[src/rtl/spi_mst.sv]
// SPI mode-0 master for the LV register port: sends one 24-bit frame
// {cmd, data, crc8} per request and returns read data plus a reply-CRC verdict.
module spi_mst #(
  parameter int SCLK_DIV = 4,
  parameter int CS_SETUP = 2,
  parameter int CS_HOLD  = 2,
  parameter int CS_GAP   = 4
) (
  input  logic       i_clk,
  input  logic       i_rst_n,
  input  logic       i_spi_mst_en,
  input  logic       i_req_vld,
  output logic       o_req_rdy,
  input  logic       i_req_wr,
  input  logic [6:0] i_req_addr,
  input  logic [7:0] i_req_wdata,
  output logic       o_rsp_vld,
  output logic [7:0] o_rsp_rdata,
  output logic       o_rsp_crc_err,
  output logic       o_spi_sclk,
  output logic       o_spi_csb,
  output logic       o_spi_mosi,
  input  logic       i_spi_miso
);

  localparam int CNT_W = 16;

  typedef enum logic [2:0] {
    ST_IDLE,
    ST_SETUP,
    ST_SHIFT,
    ST_HOLD,
    ST_GAP
  } state_t;

  // CRC-8, poly 0x07, init 0x00, MSB first, no reflection, no final XOR.
  function automatic logic [7:0] crc8(input logic [15:0] msg);
    logic [7:0] c;
    c = 8'h00;
    for (int i = 15; i >= 0; i--) begin
      c = {c[6:0], 1'b0} ^ (((c[7] ^ msg[i]) == 1'b1) ? 8'h07 : 8'h00);
    end
    return c;
  endfunction

  state_t           state;
  logic [CNT_W-1:0] cnt;
  logic [4:0]       bit_cnt;
  logic [22:0]      tx_sr;
  logic [15:0]      rx_sr;
  logic [7:0]       cmd_q;
  logic             rsp_pend;

  logic [7:0]  req_cmd;
  logic [7:0]  req_data;
  logic [23:0] req_frame;

  always_comb begin
    req_cmd   = {i_req_wr, i_req_addr};
    req_data  = i_req_wr ? i_req_wdata : 8'h00;
    req_frame = {req_cmd, req_data, crc8({req_cmd, req_data})};
  end

  // NOTE: sequential state uses non-blocking assignments only, so every
  // register here sees the values from before the clock edge.
  always_ff @(posedge i_clk or negedge i_rst_n) begin
    if (!i_rst_n) begin
      state         <= ST_IDLE;
      cnt           <= '0;
      bit_cnt       <= '0;
      tx_sr         <= '0;
      rx_sr         <= '0;
      cmd_q         <= '0;
      rsp_pend      <= 1'b0;
      o_req_rdy     <= 1'b0;
      o_rsp_vld     <= 1'b0;
      o_rsp_rdata   <= 8'h00;
      o_rsp_crc_err <= 1'b0;
      o_spi_sclk    <= 1'b0;
      o_spi_csb     <= 1'b1;
      o_spi_mosi    <= 1'b0;
    end else begin
      o_rsp_vld <= 1'b0;
      rsp_pend  <= 1'b0;

      // Response is published one cycle after CSB rises.
      if (rsp_pend) begin
        o_rsp_vld     <= 1'b1;
        o_rsp_rdata   <= cmd_q[7] ? 8'h00 : rx_sr[15:8];
        o_rsp_crc_err <= (crc8({cmd_q, rx_sr[15:8]}) != rx_sr[7:0]);
      end

      case (state)
        ST_IDLE: begin
          if (i_req_vld && o_req_rdy) begin
            state      <= ST_SETUP;
            o_req_rdy  <= 1'b0;
            o_spi_csb  <= 1'b0;
            o_spi_sclk <= 1'b0;
            o_spi_mosi <= req_frame[23];
            tx_sr      <= req_frame[22:0];
            cmd_q      <= req_cmd;
            cnt        <= CNT_W'(CS_SETUP - 1);
          end else begin
            o_req_rdy <= i_spi_mst_en;
          end
        end

        ST_SETUP: begin
          if (cnt == '0) begin
            state   <= ST_SHIFT;
            cnt     <= CNT_W'(SCLK_DIV - 1);
            bit_cnt <= 5'd23;
          end else begin
            cnt <= cnt - 1'b1;
          end
        end

        ST_SHIFT: begin
          if (cnt != '0) begin
            cnt <= cnt - 1'b1;
          end else begin
            cnt <= CNT_W'(SCLK_DIV - 1);
            if (!o_spi_sclk) begin
              o_spi_sclk <= 1'b1;
              rx_sr      <= {rx_sr[14:0], i_spi_miso};
            end else begin
              o_spi_sclk <= 1'b0;
              if (bit_cnt == 5'd0) begin
                state      <= ST_HOLD;
                cnt        <= CNT_W'(CS_HOLD - 1);
                o_spi_mosi <= 1'b0;
              end else begin
                bit_cnt    <= bit_cnt - 5'd1;
                o_spi_mosi <= tx_sr[22];
                tx_sr      <= {tx_sr[21:0], 1'b0};
              end
            end
          end
        end

        ST_HOLD: begin
          if (cnt == '0) begin
            state     <= ST_GAP;
            o_spi_csb <= 1'b1;
            rsp_pend  <= 1'b1;
            cnt       <= CNT_W'(CS_GAP - 1);
          end else begin
            cnt <= cnt - 1'b1;
          end
        end

        ST_GAP: begin
          if (cnt == '0) begin
            state     <= ST_IDLE;
            o_req_rdy <= i_spi_mst_en;
          end else begin
            cnt <= cnt - 1'b1;
          end
        end

        default: begin
          state      <= ST_IDLE;
          o_req_rdy  <= 1'b0;
          o_spi_csb  <= 1'b1;
          o_spi_sclk <= 1'b0;
          o_spi_mosi <= 1'b0;
        end
      endcase
    end
  end

endmodule
[config.mk]
export PLATFORM = ihp-sg13g2
export DESIGN_NAME = spi_mst
export DESIGN_NICKNAME = d
export VERILOG_FILES = /design/src/rtl/spi_mst.sv
export SDC_FILE = /design/constraint.sdc
export NUM_CORES = 1
export LEC_CHECK = 0
export ABC_CLOCK_PERIOD_IN_PS = 2900
export BUFFER_PORTS_ARGS = -buffer_cell sg13g2_buf_2
export CORE_MARGIN = 17
export CORE_UTILIZATION = 27
export CTS_CLUSTER_DIAMETER = 150
export DETAILED_ROUTE_END_ITERATION = 6
export PLACE_DENSITY = 0.45
export REMOVE_ABC_BUFFERS = 1
export SYNTH_ARGS = -nofsm -noshare
export SYNTH_HDL_FRONTEND = slang
export SYNTH_SLANG_ARGS = --single-unit
export TNS_END_PERCENT = 30
[constraint.sdc]
create_clock -name i_clk -period 2.9 [get_ports i_clk]
set_clock_uncertainty 0.2 [all_clocks]
set_input_delay 0.29 -clock i_clk [delete_from_list [all_inputs] [get_ports i_clk]]
set_output_delay 0.29 -clock i_clk [all_outputs]
set_load 0.02 [all_outputs]
==> run_results.csv, run 1 <==
group,metric,value,unit
sta,fmax,468,MHz
finish,fin_nets,610,
finish,final_cells,597,
grt,grt_usage,0.0454,
sta,worst_slew_pin_slew,0.359,ns
sta,setup_tns,0,ns
critical_path,cp.required,2.87,ns
finish,antennaDiodeCount,0,
floorplanning,dieArea,0.0462,mm2
synthesis,synth_xor_area_frac,0.115,
drt,wl_per_cell,25.5,um
placed_design,placedCellCount,568,
synthesis,ys.flop_type,"dfrbpq_1",
drt,viasPerCell,6.09,
synthesis,ys_types,34,
drt,remaining_drc_errors,0,
sta,post-route-period-util,0.737,
placed_design,numPortBuffers,34,
finish,n_fill_cell,2114,
critical_path,crit_path_start,"cnt[0]$_DFFE_PN0P_",
grt,grt_pass1_vias,3861,
critical_path,crit_type,"reg2reg",
clocking,htree_levels,4,
sta,layout_min_cycle_time,2.14,ns
grt,overflow,0,
placed_design,dp_hpwl,11900,um
drt,vias,3635,
floorplanning,fp.coreArea,0.0321,mm2
sta,drv_fanout,1,
floorplanning,die_y,215,um
clocking,cts.sinks,86,
synthesis,netlist_instances,522,
placed_design,place_congestion,0.443,
synthesis,yosys.area_share.simple,0.160,
critical_path,path_cells,"nor4_2 > and4_1 > nand4_1 > nand2_1 > buf_1 > inv_1 > a21oi_1 > nand3_1",
clocking,cts.clk_slew.worst_paths,0.03,ns
synthesis,synth-compound-area-share,0.121,
clocking,cts_buffer_depth,2,
floorplanning,nWellTaps,0,
drt,wl,15300,um
finish,fin_area,0.00996,mm2
synthesis,syn-cell-area,0.00885,mm2
floorplanning,die_w,215,um
placed_design,place_area,0.00912,mm2
floorplanning,start_util,0.276,
critical_path,crit_fanout,8,
synthesis,yosysWarnings,1,
sta,slew_violations,0,
sta,slew_headroom,0.857,
power_and_ir_drop,ir_worst_vdd,5520,uV
drt,drt_first_pass_iters,4,
critical_path,max_stage_delay,0.30,ns
clocking,cts_tree,"done",
critical_path,startpoint_type,"register",
critical_path,endpoint_kind,"register",
critical_path,reg2reg_from,"cnt[0]$_DFFE_PN0P_",
grt,grt_pass1_wl,24200,um
floorplanning,ios,35,
clocking,cts_root_buf,"buf_8",
power_and_ir_drop,power.total,2980,uW
finish,area_growth,12.5,%
drt,first_iter_violations,165,
synthesis,ys_ff_latch,86,
outcome,failed_checks,"fanout limit",
outcome,status,"finished with violations",
clocking,clkLatencyLatePin,0.30,ns
synthesis,synthMuxAreaShare,0.0761,
critical_path,arrival,2.11,ns
grt,antenna_found_initial,0,
finish,drive_gt1_frac,0.0938,
min_path,hold_class,"in2reg",
min_path,worstHoldStart,"i_req_addr[0]",
synthesis,synth_area_per_cell,17.0,um2
power_and_ir_drop,power.density,299,mW/mm2
flow_run,drv_cap,0,
clocking,cts_resized,0,
sta,setup_violations,0,
clocking,cts_buffers,17,
power_and_ir_drop,leakage,1.44,uW
synthesis,synth_comb_area_leader,"simple AND/OR/NAND/NOR gates",
floorplanning,rows,47,
grt,grt_max_degree,17,
sta,hold_violations,0,
sta,rsz0062_at_grt,"false",
critical_path,crit_slowest_cell,"nand4_1",
drt,drtAntennaViolNets,0,
synthesis,ys_seq_area_frac,0.476,
-- cell type report --
cell class | instances | area (um2) | area share
Inverter | 17 | 98.0 | 0.00984
Timing Repair Buffer | 82 | 675 | 0.0678
Clock inverter | 10 | 54.4 | 0.00546
Sequential cell | 86 | 4210 | 0.423
Clock buffer | 17 | 749 | 0.0752
Multi-Input combinational cell | 385 | 4170 | 0.419
-- cell usage in the layout, fill, tap and decap left out --
cell           instances
dfrbpq_1              86
xor2_1                15
nor4_2                 1
nand3_1               15
nor3_1                 4
nand2_1               41
nor3_2                 1
buf_2                 34
nor2b_1               14
nand2b_1               3
inv_4                  1
o21ai_1               40
a21o_2                 1
inv_1                 26
a221oi_1               1
a21oi_1               59
nand3b_1               3
nor2_1                53
dlygate4sd3_1          2
or2_1                  5
mux2_1                35
or3_1                  1
nor4_1                 6
buf_1                 46
nand4_1                3
buf_8                  1
a22oi_1                7
xnor2_1               55
mux4_1                 1
buf_16                16
and2_1                 9
and3_1                 6
a21oi_2                1
and4_1                 1
a21o_1                 4
-- timing repair --
| action | 4_1_cts | 5_1_grt |
|---|---|---|
| setup buffers | 0 | 0 |
| hold buffers | 2 | 0 |
| hold endpoints to repair | 2 | 0 |
-- through the flow --
step | worst slack (ns) | util | hold slack (ns)
2_1_floorplan | 0.393 | - | 0.0633
3_3_place_gp | 0.755 | 0.285 | 0.0850
3_5_place_dp | 0.740 | 0.285 | 0.0844
4_1_cts | 0.726 | 0.311 | 0.00307
5_1_grt | 0.540 | 0.311 | 0.0123
6_report | 0.762 | 0.311 | 0.0270
-- power breakdown --
part | internal, uW | switching (uW) | total (uW)
clock | 835 | 387 | 1220
combinational | 60.6 | 80.5 | 141
sequential | 1610 | 7.63 | 1620
-- critical path: cells and delay by family, from the launching register on --
| family | cells | cell delay (ns) |
|---|---|---|
| flip-flops | 1 | 0.23 |
| AO/OA/AOI/OAI | 1 | 0.10 |
| AND/OR/NAND/NOR | 5 | 1.12 |
| buffers and inverters | 2 | 0.36 |
-- Yosys cell counts, types with 5 or more instances --
cell type,count,area share
or2_1,5,0.0051
and3_1,6,0.0086
nand3_1,15,0.015
buf_4,5,0.0082
xnor2_1,55,0.090
xor2_1,15,0.025
o21ai_1,40,0.041
buf_1,22,0.018
mux2_1,35,0.072
a22oi_1,7,0.0086
inv_1,16,0.0098
nor2_1,53,0.043
nor4_1,6,0.0074
a21oi_1,59,0.060
and2_1,9,0.0092
dfrbpq_1,86,0.48
nand2_1,41,0.034
nor2b_1,14,0.014
buf_8,5,0.013
-- routing by layer --
layer / global-route usage / wire length, um / up-vias
Metal2: 0.115 / 8800 / 1646
Metal4: 0 / 23 / 0
Metal1: - / - / 1979
Metal5: 0 / 0 / -
Metal3: 0.0708 / 6430 / 10
-- state kept, by name, summed over array words and instances, names as in the netlist --
register,flops
state,3
o_rsp_crc_err,1
cnt,16
tx_sr,23
bit_cnt,5
cmd_q,8
rsp_pend,1
o_spi_mosi,1
o_rsp_vld,1
o_spi_csb,1
o_spi_sclk,1
rx_sr,16
o_rsp_rdata,8
o_req_rdy,1
-- worst paths after layout --
kind                       slack, ns  cells after the start                          to
min in group asynchronous       0.05                      1      bit_cnt[0]$_DFFE_PN0P_
max                             0.76                      8        tx_sr[2]$_DFFE_PN0P_
max in group asynchronous       1.69                      4  o_rsp_rdata[5]$_DFFE_PN0P_
min reg2reg                     0.09                      2        tx_sr[4]$_DFFE_PN0P_
min                             0.03                      2        cmd_q[0]$_DFFE_PN0P_
max reg2reg                     0.76                      8        tx_sr[2]$_DFFE_PN0P_
-- logic make-up (layout without fill, tap and decap cells) --
group,count (synthesis),after routing
flops,86,86
xor+xnor,70,70
mux,36,36
compound gates,113,113
buf+inv,51,126
simple gates,166,166
(Power assumes the default switching activity.)
==> inputs of run 2 (changes only) <==
- ABC_AREA: unset -> 1
- ABC_CLOCK_PERIOD_IN_PS: 2900 -> 1900
- PLACE_DENSITY: 0.45 -> 0.47
- clock period: 2.9 -> 1.9 ns (I/O delays scaled with it)
==> run 2 against run 1 <==
Against the previous run:
- the flow finishes with violations (fanout limit, setup timing)
- sequential share of layout area down 3.9 points
- worst setup slack lost 0.82 ns
- non-clock buffer count grew 54
- fmax is 9.4% higher
- cell count rose by 22%
- global-route usage up 0.24 points
- wire length rose by 3.6%
- clock-buffer cell count is the same
- total power grew to 3.2 times the previous value
- critical path type unchanged
- highest routed layer unchanged
==> run_results.csv, run 2 <==
group,metric,value,unit
power_and_ir_drop,leakage,1.37,uW
clocking,cts_root_buf,"buf_8",
drt,remaining_drc_errors,0,
grt,overflow,0,
synthesis,synth_top_area_frac,0.481,
synthesis,syn-cell-area,0.00876,mm2
outcome,failed_checks,"fanout limit, setup timing",
grt,grt_usage,0.0477,
critical_path,max_stage_delay,0.19,ns
floorplanning,die_y,214,um
finish,final_common_cell,"nand2_1",
grt,antenna_found_initial,0,
sta,post-route-period-util,1.03,
finish,largest_reg_flops,23,
clocking,cts.clk_slew.worst_paths,0.03,ns
finish,final_cells,726,
clocking,htree_levels,4,
floorplanning,rows,47,
synthesis,yosysTopAreaCell,"dfrbpq_1",
min_path,holdPathStages,5,
critical_path,cp.required,1.88,ns
sta,fmax,512,MHz
sta,worst_slew_pin_slew,0.256,ns
finish,area_growth,25.3,%
flow_run,drv_cap,0,
synthesis,netlist_instances,584,
sta,setup_violations,56,
outcome,status,"finished with violations",
grt,grt_max_degree,17,
critical_path,cp.depth,14,
synthesis,synth_common_cells,"nand2_1 (135), dfrbpq_1 (86), o21ai_1 (69)",
drt,wl_per_cell,21.8,um
critical_path,crit_type,"reg2reg",
floorplanning,fp.coreArea,0.0319,mm2
sta,rsz0062_at_grt,"true",
synthesis,yosysWarnings,1,
drt,drtAntennaViolNets,0,
floorplanning,dieArea,0.0459,mm2
finish,largest-register,"tx_sr",
synthesis,ys_ff_latch,86,
clocking,clkLatencyLatePin,0.30,ns
floorplanning,nWellTaps,0,
synthesis,synth_area_per_cell,15.0,um2
sta,finalWorstSetupSlack,-0.0543,ns
floorplanning,start_util,0.275,
placed_design,dp_hpwl,12100,um
synthesis,ys_seq_area_frac,0.481,
floorplanning,die_w,214,um
floorplanning,ios,35,
drt,vias,4003,
clocking,cts_tree,"done",
grt,grt_pass1_wl,25500,um
clocking,cts.sinks,86,
sta,hold_violations,0,
critical_path,crit_slowest_cell,"dfrbpq_2",
finish,largest_registers,"tx_sr: 23 flops, cnt: 16 flops, rx_sr: 16 flops",
power_and_ir_drop,ir_worst_vdd,25500,uV
finish,postLayoutCoreUtil,0.344,
critical_path,startpoint_type,"register",
placed_design,placedCellCount,668,
finish,antennaDiodeCount,0,
drt,wl,15800,um
drt,first_iter_violations,145,
placed_design,numPortBuffers,34,
sta,drv_fanout,1,
critical_path,path_buf_inv,5,
placed_design,place_congestion,0.450,
synthesis,synth_most_common_cell,"nand2_1",
clocking,cts_buffer_depth,2,
power_and_ir_drop,power.density,872,mW/mm2
drt,drt_first_pass_iters,4,
sta,slew_violations,0,
critical_path,crit_fanout,7,
grt,grt_pass1_vias,4318,
critical_path,path_cells,"nor2_2 > nand4_1 > nor3_2 > nand4_1 > nor3_2 > nand3_1 > buf_4 > nor3_2 > buf_2 > buf_1 > nand2_2 > buf_8 > buf_2 > mux2_1",
drt,viasPerCell,5.51,
critical_path,endpoint_kind,"register",
clocking,cts_buffers,17,
critical_path,arrival,1.94,ns
finish,drive_gt1_frac,0.204,
min_path,hold_class,"in2reg",
synthesis,ys_types,27,
critical_path,reg2reg_depth,14,
critical_path,critPathMostFrequentCell,"nor3_2",
synthesis,ys.flop_type,"dfrbpq_1",
critical_path,path_delay_family,"simple AND/OR/NAND/NOR gates",
synthesis,synth_area_leaders,"dfrbpq_1 (48%), nand2_1 (11%), xnor2_1 (8.0%)",
finish,mostFrequentLayoutCells,"nand2_1 (105), dfrbpq_1 (84), inv_1 (69), o21ai_1 (69), buf_1 (52)",
sta,layout_min_cycle_time,1.95,ns
finish,fin_nets,739,
sta,slew_headroom,0.898,
## run 2: cell count changes after synthesis, sizes merged, moves of 8 or more
cell,change
nor2b,-8
mux2,-29
buf,-13
and2,-8
nand2,+99
nor2,-8
o21ai,+29
inv,+45
a21oi,-17
## run 2: repair_timing
| action | 4_1_cts | 5_1_grt |
|---|---|---|
| endpoints found under the hold margin | 22 | 0 |
| hold buffers | 18 | 0 |
| gates resized for setup | 34 | 39 |
| setup endpoints to repair | 44 | 67 |
| pin swaps | 3 | 11 |
| setup buffers | 4 | 9 |
## run 2: cell families (layout without fill, tap and decap cells)
group,count (synthesis),in the layout,share of synthesized area
mux,6,6,0.0124
buf+inv,83,225,0.0721
simple gates,230,230,0.207
flops,86,86,0.481
compound gates,118,118,0.127
xor+xnor,61,61,0.101
## run 2: metal layers
layer | wire (um) | vias to the layer above | GRT usage
Metal5 | 0 | - | 0
Metal4 | 168 | 0 | 0
Metal3 | 6740 | 26 | 0.0774
Metal2 | 8900 | 1771 | 0.118
Metal1 | - | 2206 | -
## run 2: area by class of cell
type                       instances  area, um2
inverter                          62        350
fill                            2084      20900
clock buffer                      17        749
clock inverter                    10       54.4
timing repair buffer             136       1520
sequential                        86       4220
multi-input combinational        415       4090
## run 2: worst register-to-register path, stage by stage, from the launching register on
cell      delay (ns)
dfrbpq_2        0.19
nor2_2          0.07
nand4_1         0.14
nor3_2          0.11
nand4_1         0.15
nor3_2          0.10
nand3_1         0.10
buf_4           0.10
nor3_2          0.11
buf_2           0.11
buf_1           0.08
nand2_2         0.05
buf_8           0.10
buf_2           0.09
mux2_1          0.13
## run 2: worst paths after layout
| path | from | to | slack (ns) |
|---|---|---|---|
| worst max-delay path | cnt[1]$_DFFE_PN0P_ | rx_sr[3]$_DFFE_PN0P_ | -0.05 |
| worst min-delay path | i_req_wdata[2] | tx_sr[10]$_DFFE_PN0P_ | 0.008 |
| worst max register to register | cnt[1]$_DFFE_PN0P_ | rx_sr[3]$_DFFE_PN0P_ | -0.05 |
| worst min register to register | rsp_pend$_DFF_PN0_ | o_rsp_vld$_DFF_PN0_ | 0.06 |
| max in group asynchronous | i_rst_n | cnt[13]$_DFFE_PN0P_ | 0.64 |
| min in group asynchronous | i_rst_n | tx_sr[22]$_DFFE_PN0P_ | 0.32 |
## run 2: where the power goes
part	switching (uW)	total, uW	internal [uW]
Sequential	259	3620	3360
Combinational	2190	4090	1900
Clock	592	1870	1280
## run 2: through the flow
| stage | TNS, ns | setup slack [ns] | instance area (um2) | hold WS [ns] | power (uW) |
|---|---|---|---|---|---|
| global route | -12.45 | -0.236 | 11000 | 0.0297 | 10200 |
| finish | -1.43 | -0.0543 | 11000 | 0.00810 | 9580 |
| CTS | -0.492 | -0.0349 | 10700 | 0.00630 | 9330 |
| detailed placement | -1.17 | -0.0591 | 9410 | 0.0533 | 7140 |
| floorplan | -47.86 | -1.16 | 8470 | 0.00277 | 6070 |
| global placement | -0.218 | -0.0352 | 9410 | 0.0406 | 7070 |
